`config.mk`:
```
export PLATFORM = ihp-sg13g2
export DESIGN_NAME = gather_by_pointer_flat
export DESIGN_NICKNAME = d
export VERILOG_FILES = /design/src/rtl/gather_pkg.sv /design/src/rtl/gather_by_pointer_if.sv /design/src/rtl/gather_mux.sv /design/src/rtl/gather_by_pointer.sv /design/src/flat_wrapper.sv
export SDC_FILE = /design/constraint.sdc
export NUM_CORES = 1
export LEC_CHECK = 0
export ABC_AREA = 1
export BUFFER_PORTS_ARGS = -buffer_cell sg13g2_buf_1
export CORE_UTILIZATION = 61
export CTS_BUF_LIST = sg13g2_buf_8
export CTS_CLUSTER_SIZE = 8
export DETAILED_ROUTE_END_ITERATION = 10
export PLACE_DENSITY = 0.95
export SETUP_SLACK_MARGIN = 0.05
export SYNTH_ARGS = -nofsm -noshare
export SYNTH_HDL_FRONTEND = slang
export SYNTH_SLANG_ARGS = --single-unit
```
`constraint.sdc`:
```
create_clock -name clk -period 3.3 [get_ports clk]
set_input_delay 0.66 -clock clk [delete_from_list [all_inputs] [get_ports clk]]
set_output_delay 0.66 -clock clk [all_outputs]
set_load 0.03 [all_outputs]
```
`src/rtl/gather_pkg.sv`:
```
// gather_pkg: shared constants, state encoding and permutation check helper for gather_by_pointer.
package gather_pkg;
  localparam int N_ELEM = 9;
  localparam int ELEM_W = 8;
  localparam int PTR_W = 4;
  localparam logic [PTR_W-1:0] PTR_NONE = '1;
  typedef enum logic [1:0] {IDLE, EMIT, DONE} state_t;
  // Flags any out-of-range pointer or any index referenced twice.
  function automatic logic perm_bad(input logic [N_ELEM*PTR_W-1:0] ptrs);
    logic [N_ELEM-1:0] used;
    logic bad;
    logic [PTR_W-1:0] p;
    used = '0;
    bad = 1'b0;
    for (int k = 0; k < N_ELEM; k++) begin
      p = ptrs[k*PTR_W +: PTR_W];
      if (p >= PTR_W'(N_ELEM)) bad = 1'b1;
      else begin
        if (used[p]) bad = 1'b1;
        used[p] = 1'b1;
      end
    end
    return bad;
  endfunction
endpackage

```
`src/rtl/gather_by_pointer_if.sv`:
```
// gather_by_pointer_if: frame input and element stream bundle; perm_err exists only with GATHER_PERM_CHECK_EN.
interface gather_by_pointer_if;
  import gather_pkg::*;
  logic in_valid;
  logic in_ready;
  logic [N_ELEM*ELEM_W-1:0] arr_flat;
  logic [N_ELEM*PTR_W-1:0] ptr_flat;
  logic abort;
  logic out_valid;
  logic out_ready;
  logic [ELEM_W-1:0] out_data;
  logic [PTR_W-1:0] out_idx;
  logic out_last;
  logic out_err;
  logic frame_err;
  logic done;
`ifdef GATHER_PERM_CHECK_EN
  logic perm_err;
  modport master(output in_valid, arr_flat, ptr_flat, abort, out_ready,
                 input in_ready, out_valid, out_data, out_idx, out_last, out_err, frame_err, done, perm_err);
  modport slave(input in_valid, arr_flat, ptr_flat, abort, out_ready,
                output in_ready, out_valid, out_data, out_idx, out_last, out_err, frame_err, done, perm_err);
`else
  modport master(output in_valid, arr_flat, ptr_flat, abort, out_ready,
                 input in_ready, out_valid, out_data, out_idx, out_last, out_err, frame_err, done);
  modport slave(input in_valid, arr_flat, ptr_flat, abort, out_ready,
                output in_ready, out_valid, out_data, out_idx, out_last, out_err, frame_err, done);
`endif
endinterface

```
`src/rtl/gather_mux.sv`:
```
// gather_mux: N:1 element select with range check; out-of-range pointers yield zero data and err.
module gather_mux #(
  parameter int N = 9,
  parameter int W = 8,
  parameter int PW = 4
) (
  input  logic [N-1:0][W-1:0] arr,
  input  logic [PW-1:0]       ptr,
  output logic [W-1:0]        data,
  output logic                err
);
  assign err = ptr >= PW'(N);
  assign data = err ? '0 : arr[ptr];
endmodule

```
`src/rtl/gather_by_pointer.sv`:
```
// gather_by_pointer: streams arr[ptr_k] for k = 0..N-1 from a registered frame.
// Define GATHER_PERM_CHECK_EN to add perm_err (duplicate or out-of-range pointer in the frame).
module gather_by_pointer
  import gather_pkg::*;
(
  input logic clk,
  input logic rst_n,
  gather_by_pointer_if.slave bus
);
  state_t state, state_nx;
  logic [N_ELEM-1:0][ELEM_W-1:0] arr_q;
  logic [N_ELEM-1:0][PTR_W-1:0] ptr_q;
  logic [PTR_W-1:0] idx;
  logic [ELEM_W-1:0] data;
  logic err, emit, last, in_ready, accept, beat, frame_err;
  gather_mux #(.N(N_ELEM), .W(ELEM_W), .PW(PTR_W)) u_mux (
    .arr(arr_q), .ptr(ptr_q[idx]), .data(data), .err(err)
  );
  assign emit = state == EMIT;
  assign last = idx == PTR_W'(N_ELEM - 1);
  // rst_n gating keeps in_ready low while reset is held.
  assign in_ready = state == IDLE && rst_n;
  assign accept = in_ready && bus.in_valid && !bus.abort;
  assign beat = emit && bus.out_ready && !bus.abort;
  always_comb begin
    state_nx = bus.abort ? IDLE :
               accept ? EMIT :
               (beat && last) ? DONE :
               state == DONE ? IDLE : state;
  end
  always_ff @(posedge clk or negedge rst_n) begin
    if (!rst_n) begin
      state <= IDLE;
      arr_q <= '0;
      ptr_q <= '0;
      idx <= '0;
      frame_err <= 1'b0;
    end else begin
      state <= state_nx;
      if (accept) begin
        arr_q <= bus.arr_flat;
        ptr_q <= bus.ptr_flat;
        idx <= '0;
        frame_err <= 1'b0;
      end else if (beat) begin
        frame_err <= frame_err | err;
        if (!last) idx <= idx + 1'b1;
      end
    end
  end
`ifdef GATHER_PERM_CHECK_EN
  logic perm_err;
  always_ff @(posedge clk or negedge rst_n) begin
    if (!rst_n) perm_err <= 1'b0;
    else if (accept) perm_err <= perm_bad(bus.ptr_flat);
  end
  assign bus.perm_err = perm_err;
`endif
  assign bus.in_ready = in_ready;
  assign bus.out_valid = emit;
  assign bus.out_data = emit ? data : '0;
  assign bus.out_idx = idx;
  assign bus.out_last = emit && last;
  assign bus.out_err = emit && err;
  assign bus.frame_err = frame_err;
  assign bus.done = state == DONE;
endmodule

```
`src/flat_wrapper.sv`:
```
// flat-port wrapper written by rule: the top's interface ports become plain ports
module gather_by_pointer_flat import gather_pkg::*;
  (clk, rst_n, bus_in_valid, bus_arr_flat, bus_ptr_flat, bus_abort, bus_out_ready, bus_in_ready, bus_out_valid, bus_out_data, bus_out_idx, bus_out_last, bus_out_err, bus_frame_err, bus_done);
  gather_by_pointer_if bus_i ();
  input logic clk;
  input logic rst_n;
  input wire logic [$bits(bus_i.in_valid)-1:0] bus_in_valid;
  input wire logic [$bits(bus_i.arr_flat)-1:0] bus_arr_flat;
  input wire logic [$bits(bus_i.ptr_flat)-1:0] bus_ptr_flat;
  input wire logic [$bits(bus_i.abort)-1:0] bus_abort;
  input wire logic [$bits(bus_i.out_ready)-1:0] bus_out_ready;
  output wire logic [$bits(bus_i.in_ready)-1:0] bus_in_ready;
  output wire logic [$bits(bus_i.out_valid)-1:0] bus_out_valid;
  output wire logic [$bits(bus_i.out_data)-1:0] bus_out_data;
  output wire logic [$bits(bus_i.out_idx)-1:0] bus_out_idx;
  output wire logic [$bits(bus_i.out_last)-1:0] bus_out_last;
  output wire logic [$bits(bus_i.out_err)-1:0] bus_out_err;
  output wire logic [$bits(bus_i.frame_err)-1:0] bus_frame_err;
  output wire logic [$bits(bus_i.done)-1:0] bus_done;
  assign bus_i.in_valid = bus_in_valid;
  assign bus_i.arr_flat = bus_arr_flat;
  assign bus_i.ptr_flat = bus_ptr_flat;
  assign bus_i.abort = bus_abort;
  assign bus_i.out_ready = bus_out_ready;
  assign bus_in_ready = bus_i.in_ready;
  assign bus_out_valid = bus_i.out_valid;
  assign bus_out_data = bus_i.out_data;
  assign bus_out_idx = bus_i.out_idx;
  assign bus_out_last = bus_i.out_last;
  assign bus_out_err = bus_i.out_err;
  assign bus_frame_err = bus_i.frame_err;
  assign bus_done = bus_i.done;
  gather_by_pointer u_core (.clk(clk), .rst_n(rst_n), .bus(bus_i));
endmodule
```
==> results of run 1 <==
## through the flow
step / instances / total power [mW] / instance area (sq um) / worst slack (ps) / hold slack, ps
floorplan: 593 / 3.00 / 10400 / 1130 / 269
global placement: 755 / 3.16 / 11400 / 785 / 287
detailed placement: 755 / 3.22 / 11400 / 540 / 292
CTS: 817 / 4.83 / 12600 / 213 / 298
global route: 820 / 5.04 / 12700 / 58.9 / 315
finish: 820 / 4.85 / 12700 / 226 / 299
## synth_stat cells, types with 2 or more instances
cell type | count | area share (%)
inv_1 | 52 | 2.7
buf_1 | 24 | 1.7
nand2_1 | 42 | 2.9
a21o_1 | 2 | 0.24
nor3_1 | 3 | 0.26
nand2b_1 | 29 | 2.5
a21oi_2 | 2 | 0.28
dfrbpq_1 | 115 | 54
a22oi_1 | 2 | 0.21
nand2_2 | 2 | 0.21
and3_1 | 2 | 0.24
nor2b_1 | 3 | 0.26
nor2_1 | 53 | 3.7
buf_2 | 4 | 0.35
mux2_1 | 66 | 11
o21ai_1 | 11 | 0.96
a21oi_1 | 58 | 5.0
nor2_2 | 2 | 0.21
buf_8 | 7 | 1.6
buf_4 | 5 | 0.70
nand3_1 | 94 | 8.2
nand3b_1 | 8 | 0.97
inv_8 | 2 | 0.35
## timing repair
item	4_1_cts	5_1_grt
setup endpoints to repair	0	2
setup buffers	0	3
resized for setup	0	1
## worst max-delay path: cells and delay by family, from the launching register on
kind / cells / cell delay (ps)
compound gates: 3 / 480
flops: 1 / 230
simple gates: 6 / 520
buf+inv: 5 / 900
## routing by layer
| layer | track usage, % | part of all wire (%) |
|---|---|---|
| Metal5 | 0 | 0.034 |
| Metal4 | 0.493 | 6.8 |
| Metal3 | 15.8 | 39 |
| Metal2 | 32.3 | 54 |
## cell usage in the layout, fill, tap and decap left out, types with 3 or more instances in the layout
cell type	n
a21oi_1	58
buf_1	204
buf_8	49
dfrbpq_1	115
inv_1	65
mux2_1	66
nand2_1	42
nand2b_1	29
nand3_1	94
nand3b_1	8
nor2_1	53
nor2b_1	3
nor3_1	3
o21ai_1	11
## flip-flops by register name (all words and copies together) (netlist names)
signal	cells
u_core.arr_q	72
u_core.state	2
u_core.bus.out_idx	4
u_core.bus.frame_err	1
u_core.ptr_q	36
## cells by family (layout without fill, tap and decap cells)
logic type / after synthesis / after routing
and+or+nand+nor: 240 / 240
DFF: 115 / 115
buffers and inverters: 97 / 324
AOI/OAI and AO/OA: 75 / 75
muxes: 66 / 66
## layout make-up
class / instances / area, sq um / area share (%)
clock inverters: 13 / 70.8 / 0.559
flip-flops and latches: 115 / 5630 / 44.5
clock buffers: 49 / 1160 / 9.13
repair buffers: 206 / 1500 / 11.8
inverters: 56 / 337 / 2.67
multi-input cells: 381 / 3960 / 31.3
## report_power, final
group | internal, mW | switching (mW) | total, mW
clock network | 1.09 | 0.504 | 1.60
registers | 2.25 | 0.111 | 2.36
logic | 0.373 | 0.513 | 0.886
## worst min path at each step
| stage | end | slack [ps] | cells past startpoint |
|---|---|---|---|
| final | u_core.ptr_q[22] | 300 | 2 |
| after global routing | u_core.ptr_q[22] | 320 | 2 |
| after CTS | u_core.ptr_q[22] | 300 | 2 |
| after detailed placement | u_core.ptr_q[22] | 290 | 2 |
| after global placement | u_core.arr_q[7] | 290 | 2 |
| after floorplan | u_core.ptr_q[14] | 270 | 2 |
==> flow_metrics.env, run 1 <==
export IMPL_outcome="finished, violations left"
export IMPL_violations="fanout limit"
export IMPL_clock_root_buffer="buf_8"
export IMPL_track_usage_pct=11.6
export IMPL_cp_start_kind="flip-flop"
export IMPL_peakVddDrop_mv=6.20
export IMPL_synth_xor_xnor_area_share_pct=0
export IMPL_viasPerCell=6.26
export IMPL_crit_fanout=8
export IMPL_critPathMaxStageDelay_ps=240
export IMPL_syn_instance_count=593
export IMPL_fillers=645
export IMPL_yosys_warnings=1
export IMPL_synth_area_sq_um=10400
export IMPL_ys_types=28
export IMPL_htree_levels=5
export IMPL_drv_cap=0
export IMPL_hold_viol_final=0
export IMPL_fmax_ghz=0.325
export IMPL_route_metal3_wl_mm=9.24
export IMPL_io_buffers=130
export IMPL_first_pass_iters=5
export IMPL_grt_overflow_total=0
export IMPL_core_area_sq_um=16700
export IMPL_grt_first_pass_wirelength_mm=36.5
export IMPL_cts_num_sinks=115
export IMPL_num_antenna_cells=0
export IMPL_final_util_pct=75.7
export IMPL_synth_comb_area_leader="simple AND/OR/NAND/NOR gates"
export IMPL_final_nets=922
export IMPL_die_area_sq_um=27500
export IMPL_routed_wl_mm=23.7
export IMPL_ant_nets=0
export IMPL_wl_metal2_mm=12.8
export IMPL_clockBufferDepth=3
export IMPL_clkLatencyLatePin_ps=300
export IMPL_cp_startpoint="u_core.bus.out_idx[0]"
export IMPL_grt_max_degree=17
export IMPL_hpwl_mm=18.3
export IMPL_p_leak_nw=362
export IMPL_via_count=5136
export IMPL_postSynthAreaPerCell_sq_um=17.6
export IMPL_cp_endpoint="bus_out_data[3]"
export IMPL_numCtsBuffers=49
export IMPL_p_per_area_nw_per_um2=383
export IMPL_hold_path_class="reg -> reg"
export IMPL_rsz0062_at_grt="no"
export IMPL_drc=0
export IMPL_crit_path_end_kind="output pin"
export IMPL_drive_above_1_share_pct=7.56
export IMPL_synth_simple_gate_area_share_pct=19.8
export IMPL_reg2reg_depth=12
export IMPL_synthMuxAreaShare_pct=11.5
export IMPL_setup_violations=0
export IMPL_drt_iter0_markers=414
export IMPL_maxSlewViolCount=0
export IMPL_arrival_ps=2410
export IMPL_synth_compound_area_share_pct=6.73
export IMPL_worst_r2r_setup_slack_ps=1560
export IMPL_critPathKind="reg -> out"
export IMPL_tightest_slew_ps=365
export IMPL_dr_wl_metal4_mm=1.62
export IMPL_dieWidth_um=166
export IMPL_start_util_pct=62.4
export IMPL_reg2reg_to="u_core.bus.frame_err"
export IMPL_wire_per_inst_um=28.9
export IMPL_cp_data_required_time_ps=2640
export IMPL_yosysSeqAreaShare_pct=54.0
export IMPL_gp_congestion=0.542
export IMPL_ys_flop_type="dfrbpq_1"
export IMPL_crit_chain="buf_1, buf_1, o21ai_1, nand2_1, nand3_1, nand2_1, o21ai_1, buf_2, buf_1, nand3_1, nand3_1, nand3_1, a21oi_1, buf_1"
export IMPL_taps=0
export IMPL_rows=34
export IMPL_synth_nets=706
export IMPL_drv_fanout=1
export IMPL_relSlewSlack_pct=85.4
export IMPL_fin_setup_tns_ps=0
export IMPL_areaGrowthSynthToFinish_pct=21.4
export IMPL_cts_hold_buf=0
export IMPL_antenna_found_initial=0
export IMPL_die_h_um=166
export IMPL_cpMaxStageDelayCell="o21ai_1"
export IMPL_min_from="u_core.ptr_q[22]"
export IMPL_final_period_utilization_pct=93.2
export IMPL_fin_skew_ps=6.77
export IMPL_reg2reg_from="u_core.bus.out_idx[0]"
export IMPL_cts_reportedPaths_clkPinSlew_ps=20
export IMPL_min_period_ps=3070
export IMPL_first_global_vias=5085
export IMPL_io_pin_count=131
export IMPL_cts_tree="done"
export IMPL_synth_seq_cells=115
(Power assumes the default switching activity.)
==> run 2: changes to the inputs <==
ABC_AREA = unset   (was 1)
==> run 2 against run 1 <==
The flow still finishes with violations (fanout limit). Combinational power down 5.6%. Utilization down 0.77 points. Sequential cell count unchanged. Synthesized cell count down 13%. Count of clock-buffer cells in the layout unchanged. Critical path depth down 2. Worst setup slack worse by 90 ps. Sequential power up 3%. Cell area down 1.0%. Die area about the same. Area after synthesis about the same. Critical endpoint is now bus_out_data[5]. Largest power group unchanged. Highest routed layer unchanged.
==> flow_metrics.env, run 2 <==
export IMPL_outcome="finished, violations left"
export IMPL_violations="fanout limit"
export IMPL_io_pin_count=131
export IMPL_setup_violations=0
export IMPL_synth_compound_area_share_pct=6.75
export IMPL_crit_path_end_kind="output pin"
export IMPL_synth_nets=627
export IMPL_synth_top_cells_by_count="dfrbpq_1, mux2_1, nand3_1"
export IMPL_grt_max_degree=17
export IMPL_final_nets=831
export IMPL_via_count=5041
export IMPL_cts_reportedPaths_clkPinSlew_ps=20
export IMPL_yosysTopAreaCell="dfrbpq_1"
export IMPL_synth_comb_area_leader="multiplexers"
export IMPL_synth_seq_cells=115
export IMPL_hold_path_class="reg -> reg"
export IMPL_min_from="u_core.arr_q[64]"
export IMPL_num_antenna_cells=0
export IMPL_holdWs_ps=314
export IMPL_clkLatencyLatePin_ps=300
export IMPL_syn_instance_count=514
export IMPL_peakVddDrop_mv=7.72
export IMPL_track_usage_pct=12.0
export IMPL_cts_num_sinks=115
export IMPL_fin_setup_tns_ps=0
export IMPL_route_metal3_wl_mm=10.1
export IMPL_cts_hold_buf=0
export IMPL_cp_start_kind="flip-flop"
export IMPL_drive_above_1_share_pct=8.09
export IMPL_grt_first_pass_wirelength_mm=36.7
export IMPL_p_per_area_nw_per_um2=390
export IMPL_taps=0
export IMPL_postSynthAreaPerCell_sq_um=20.3
export IMPL_drt_iter0_markers=480
export IMPL_hpwl_mm=17.4
export IMPL_grtUsagemetal3_pct=16.8
export IMPL_clockBufferDepth=3
export IMPL_relSlewSlack_pct=75.2
export IMPL_synthMuxAreaShare_pct=18.8
export IMPL_cp_startpoint="u_core.bus.out_idx[0]"
export IMPL_wire_per_inst_um=33.5
export IMPL_wl_metal2_mm=12.3
export IMPL_routed_wl_mm=24.5
export IMPL_synth_area_sq_um=10400
export IMPL_grt_use_metal4_pct=1.22
export IMPL_areaGrowthSynthToFinish_pct=20.1
export IMPL_clock_root_buffer="buf_8"
export IMPL_crit_fanout=8
export IMPL_grt_busiest_layer="Metal2"
export IMPL_cts_tree="done"
export IMPL_tightest_slew_ps=621
export IMPL_first_pass_iters=4
export IMPL_cp_data_required_time_ps=2640
export IMPL_yosys_warnings=1
export IMPL_final_period_utilization_pct=95.9
export IMPL_io_buffers=130
export IMPL_synth_top_area_share_pct=54.0
export IMPL_ant_nets=0
export IMPL_antenna_found_initial=0
export IMPL_regMostFlops="u_core.arr_q"
export IMPL_ys_types=32
export IMPL_largest_reg_flops=72
export IMPL_die_h_um=166
export IMPL_use_metal2_pct=31.6
export IMPL_hold_viol_final=0
export IMPL_gp_congestion=0.567
export IMPL_fmax_ghz=0.316
export IMPL_core_area_sq_um=16700
export IMPL_viasPerCell=6.91
export IMPL_drv_cap=0
export IMPL_die_area_sq_um=27500
export IMPL_yosysSeqAreaShare_pct=54.0
export IMPL_start_util_pct=62.4
export IMPL_layout_common_cells="buf_1, dfrbpq_1, mux2_1"
export IMPL_min_period_ps=3160
export IMPL_reg2reg_from="u_core.bus.out_idx[2]"
export IMPL_dr_wl_metal4_mm=1.90
export IMPL_htree_levels=5
export IMPL_drc=0
export IMPL_fillers=619
export IMPL_grt_overflow_total=0
export IMPL_synthTopCellsByArea="dfrbpq_1, mux2_1, nand3_1"
export IMPL_first_global_vias=4970
export IMPL_rsz0062_at_grt="yes"
export IMPL_ys_flop_type="dfrbpq_1"
export IMPL_maxSlewViolCount=0
export IMPL_drv_fanout=1
export IMPL_rows=34
export IMPL_fin_skew_ps=7.92
export IMPL_synth_simple_gate_area_share_pct=13.5
export IMPL_synth_xor_xnor_area_share_pct=0.418
export IMPL_critPathKind="reg -> out"
export IMPL_layout_commonest_cell="buf_1"
export IMPL_synth_most_common_cell="dfrbpq_1"
export IMPL_arrival_ps=2500
export IMPL_dieWidth_um=166
export IMPL_p_leak_nw=372
export IMPL_numCtsBuffers=49
-- run 2: changes by cell type after synthesis, moves of 5 or more --
cell,change
o21ai_1,+38
nand3_1,-40
inv_1,-31
nand4_1,+10
nand2b_1,-24
a221oi_1,+10
nor2_1,-31
nor3_1,+8
nand3b_1,-8
nand2_1,-20
buf_2,+5
mux2_1,+36
and2_1,+10
a21oi_1,-48
-- run 2: worst max-delay path, stage by stage, from the launching register on --
cell	delay [ps]
dfrbpq_1	290
buf_2	180
buf_1	150
mux2_1	180
nor2_1	150
or4_1	190
buf_2	160
buf_1	180
nand3_1	150
nand3_1	70
nand4_1	200
o21ai_1	90
buf_1	180
-- run 2: final cells by class --
cell class                 instances  area (sq um)  share of cell area (%)
clock buffer                      49          1160                    9.23
clock inverter                    13          70.8                   0.565
inverter                          22           122                   0.970
multi-input combinational        334          4120                    32.9
sequential                       115          5630                    45.0
timing repair buffer             196          1430                    11.4
-- run 2: where the power goes --
| group | internal (mW) | switching (mW) |
|---|---|---|
| Combinational | 0.373 | 0.463 |
| Clock | 1.10 | 0.539 |
| Sequential | 2.28 | 0.134 |
| Total | 3.75 | 1.14 |
-- run 2: per-stage QoR --
step	instances	utilization [%]	power, mW	setup WS (ps)	area (sq um)
6_report	729	74.9	4.89	136	12500
5_1_grt	729	74.9	5.04	15.2	12500
4_1_cts	725	74.7	4.84	65.2	12500
3_5_place_dp	663	67.4	3.18	509	11300
3_3_place_gp	663	67.4	3.13	663	11300
2_1_floorplan	514	-	2.99	994	10400
-- run 2: final timing paths --
path	end	slack [ps]	cells past startpoint
max in group asynchronous	u_core.arr_q[63]	1770	4
min	u_core.arr_q[64]	310	2
max	bus_out_data[5]	140	12
max reg2reg	u_core.bus.frame_err	1540	8
min in group asynchronous	u_core.ptr_q[7]	720	1
min reg2reg	u_core.arr_q[64]	310	2
-- run 2: repair_timing --
item | CTS | global route
setup buffers | 0 | 4
resized for setup | 0 | 3
endpoints found under the setup margin | 0 | 8
-- run 2: routing by layer --
metal / up-vias / share of wire, %
Metal1: 2333 / -
Metal2: 2384 / 50
Metal3: 312 / 41
Metal4: 12 / 7.8
Metal5: - / 0.32
-- run 2: cell families (layout without fill, tap and decap cells) --
family | after synthesis | in the layout
simple gates | 155 | 155
flops | 115 | 115
mux | 105 | 105
compound gates | 71 | 71
buf+inv | 65 | 280
xor+xnor | 3 | 3
==> run 3: changes to the inputs <==
CORE_MARGIN = 25   (was unset)
==> run 3 against run 2 <==
The run still ends with fanout limit unresolved. Via count shrank 0.69%. Cell count shrank 0.27%. Sequential share of layout area grew 0.078 points. Worst hold slack lost 19 ps. Die area grew 19%. Register-to-register slack gained 120 ps. Global-route usage shrank 1.6 points. Non-clock buffer count shrank 2. Worst setup slack gained 95 ps. Cell area shrank 0.17%.
==> flow_metrics.env, run 3 (synthesized netlist as in run 2, its figures left out) <==
export IMPL_die_area_sq_um=32700
export IMPL_drive_above_1_share_pct=7.57
export IMPL_grt_max_degree=17
export IMPL_gp_congestion=0.557
export IMPL_p_leak_nw=368
export IMPL_ant_nets=0
export IMPL_reg2reg_depth=8
export IMPL_clockBufferDepth=3
export IMPL_hold_viol_final=0
export IMPL_io_pin_count=131
export IMPL_stdcell_area_sq_um=12500
export IMPL_cp_startpoint="u_core.bus.out_idx[0]"
export IMPL_cp_depth=11
export IMPL_fin_setup_tns_ps=0
export IMPL_cts_reportedPaths_clkPinSlew_ps=30
export IMPL_tightest_slew_ps=580
export IMPL_crit_family="buffers and inverters"
export IMPL_worstPathBufferInverterCount=4
export IMPL_cpMaxStageDelayCell="dfrbpq_1"
export IMPL_first_pass_iters=4
export IMPL_drv_cap=0
export IMPL_wire_per_inst_um=34.8
export IMPL_use_metal2_pct=27.5
export IMPL_layout_commonest_cell="buf_1"
export IMPL_outcome="finished, violations left"
export IMPL_reg2reg_to="u_core.bus.frame_err"
export IMPL_crit_fanout=8
export IMPL_clkLatencyLatePin_ps=300
export IMPL_arrival_ps=2410
export IMPL_start_util_pct=62.4
export IMPL_drc=0
export IMPL_drt_iter0_markers=463
export IMPL_critPathKind="reg -> out"
export IMPL_layout_common_cells="buf_1, dfrbpq_1, mux2_1"
export IMPL_grt_busiest_layer="Metal2"
export IMPL_min_period_ps=3070
export IMPL_core_area_sq_um=16700
export IMPL_drv_fanout=1
export IMPL_track_usage_pct=10.4
export IMPL_cts_hold_buf=0
export IMPL_fmax_ghz=0.326
export IMPL_num_antenna_cells=0
export IMPL_htree_levels=5
export IMPL_cp_common_cell="buf_1"
export IMPL_fillers=644
export IMPL_crit_path_end_kind="output pin"
export IMPL_routed_wl_mm=25.3
export IMPL_multi_input_area_sq_um=4120
export IMPL_rsz0062_at_grt="no"
export IMPL_maxSlewViolCount=0
export IMPL_grt_overflow_total=0
export IMPL_cts_setup_buffers=0
export IMPL_cts_tree="done"
export IMPL_placed_cell_area_sq_um=11300
export IMPL_grt_use_metal4_pct=0.714
export IMPL_hpwl_mm=18.7
export IMPL_final_period_utilization_pct=93.0
export IMPL_antenna_found_initial=0
export IMPL_numCtsBuffers=49
export IMPL_grt_first_pass_wirelength_mm=38.0
export IMPL_cp_start_kind="flip-flop"
export IMPL_seq_area_sq_um=5630
export IMPL_cts_num_sinks=115
export IMPL_clock_root_buffer="buf_8"
export IMPL_via_count=5006
export IMPL_io_buffers=130
export IMPL_dieWidth_um=181
export IMPL_p_per_area_nw_per_um2=387
export IMPL_fin_skew_ps=8.51
export IMPL_reg2reg_from="u_core.bus.out_idx[2]"
export IMPL_areaGrowthSynthToFinish_pct=19.9
export IMPL_hold_path_class="reg -> reg"
export IMPL_final_nets=829
export IMPL_violations="fanout limit"
export IMPL_peakVddDrop_mv=4.05
export IMPL_regMostFlops="u_core.arr_q"
export IMPL_grtUsagemetal3_pct=14.8
export IMPL_crit_chain="buf_1, mux2_1, nor3_1, or4_1, buf_1, buf_1, nand3_1, nand3_1, nand4_1, o21ai_1, buf_1"
export IMPL_cp_endpoint="bus_out_data[5]"
export IMPL_critPathMaxStageDelay_ps=260
export IMPL_die_h_um=181
export IMPL_taps=0
export IMPL_setup_violations=0
export IMPL_first_global_vias=4990
export IMPL_cp_data_required_time_ps=2640
export IMPL_worst_r2r_setup_slack_ps=1660
export IMPL_cts_repair_resized=0
export IMPL_viasPerCell=6.89
export IMPL_rows=34
export IMPL_relSlewSlack_pct=76.9
export IMPL_largest_reg_flops=72
run 3: cell types whose count changed in the layout (fill, tap and decap cells not counted):
cell / previous run / this run
buf_1: 192 / 194
buf_2: 4 / 0
run 3: per-layer routing:
metal	routed length, um	up-vias	share of wire, %
Metal1	-	2343	-
Metal2	13100	2336	52
Metal3	10400	314	41
Metal4	1680	13	6.6
Metal5	47	-	0.19
run 3: worst reg2reg max path, stage delays in order (launching register included):
cell and delay (ps):
dfrbpq_1 250, buf_1 270, mux4_1 300, nor2b_1 90, or4_1 150, and4_1 170
nand3_1 140, nand3_1 80, a21oi_1 60
run 3: area by class of cell:
cell class              instances  area share (%)
repair buffers                194            11.3
clock inverters                13           0.566
inverters                      22           0.972
multi-input cells             334            32.9
clock buffers                  49            9.24
flip-flops and latches        115            45.0
run 3: worst min-delay path by stage:
stage	from	end	slack (ps)	cells after the start
after floorplan	u_core.arr_q[64]	u_core.arr_q[64]	280	2
after global placement	u_core.bus.frame_err	u_core.bus.frame_err	280	2
after detailed placement	u_core.bus.frame_err	u_core.bus.frame_err	290	2
after CTS	u_core.bus.frame_err	u_core.bus.frame_err	290	2
after global routing	u_core.bus.frame_err	u_core.bus.frame_err	310	2
final	u_core.bus.frame_err	u_core.bus.frame_err	290	2
run 3: stage by stage:
step	power, mW	worst slack, ps	hold slack, ps	std cells	utilization (%)
floorplan	2.99	994	281	514	-
global placement	3.13	642	280	665	67.5
detailed placement	3.19	646	286	665	67.5
CTS	4.82	256	293	727	74.8
global route	5.01	62.8	314	727	74.8
finish	4.84	231	294	727	74.8
run 3: report_power, final:
part	switching [mW]	internal, mW	total (mW)
registers	0.130	2.28	2.41
logic	0.445	0.364	0.809
clock network	0.524	1.10	1.62
total	1.10	3.74	4.84
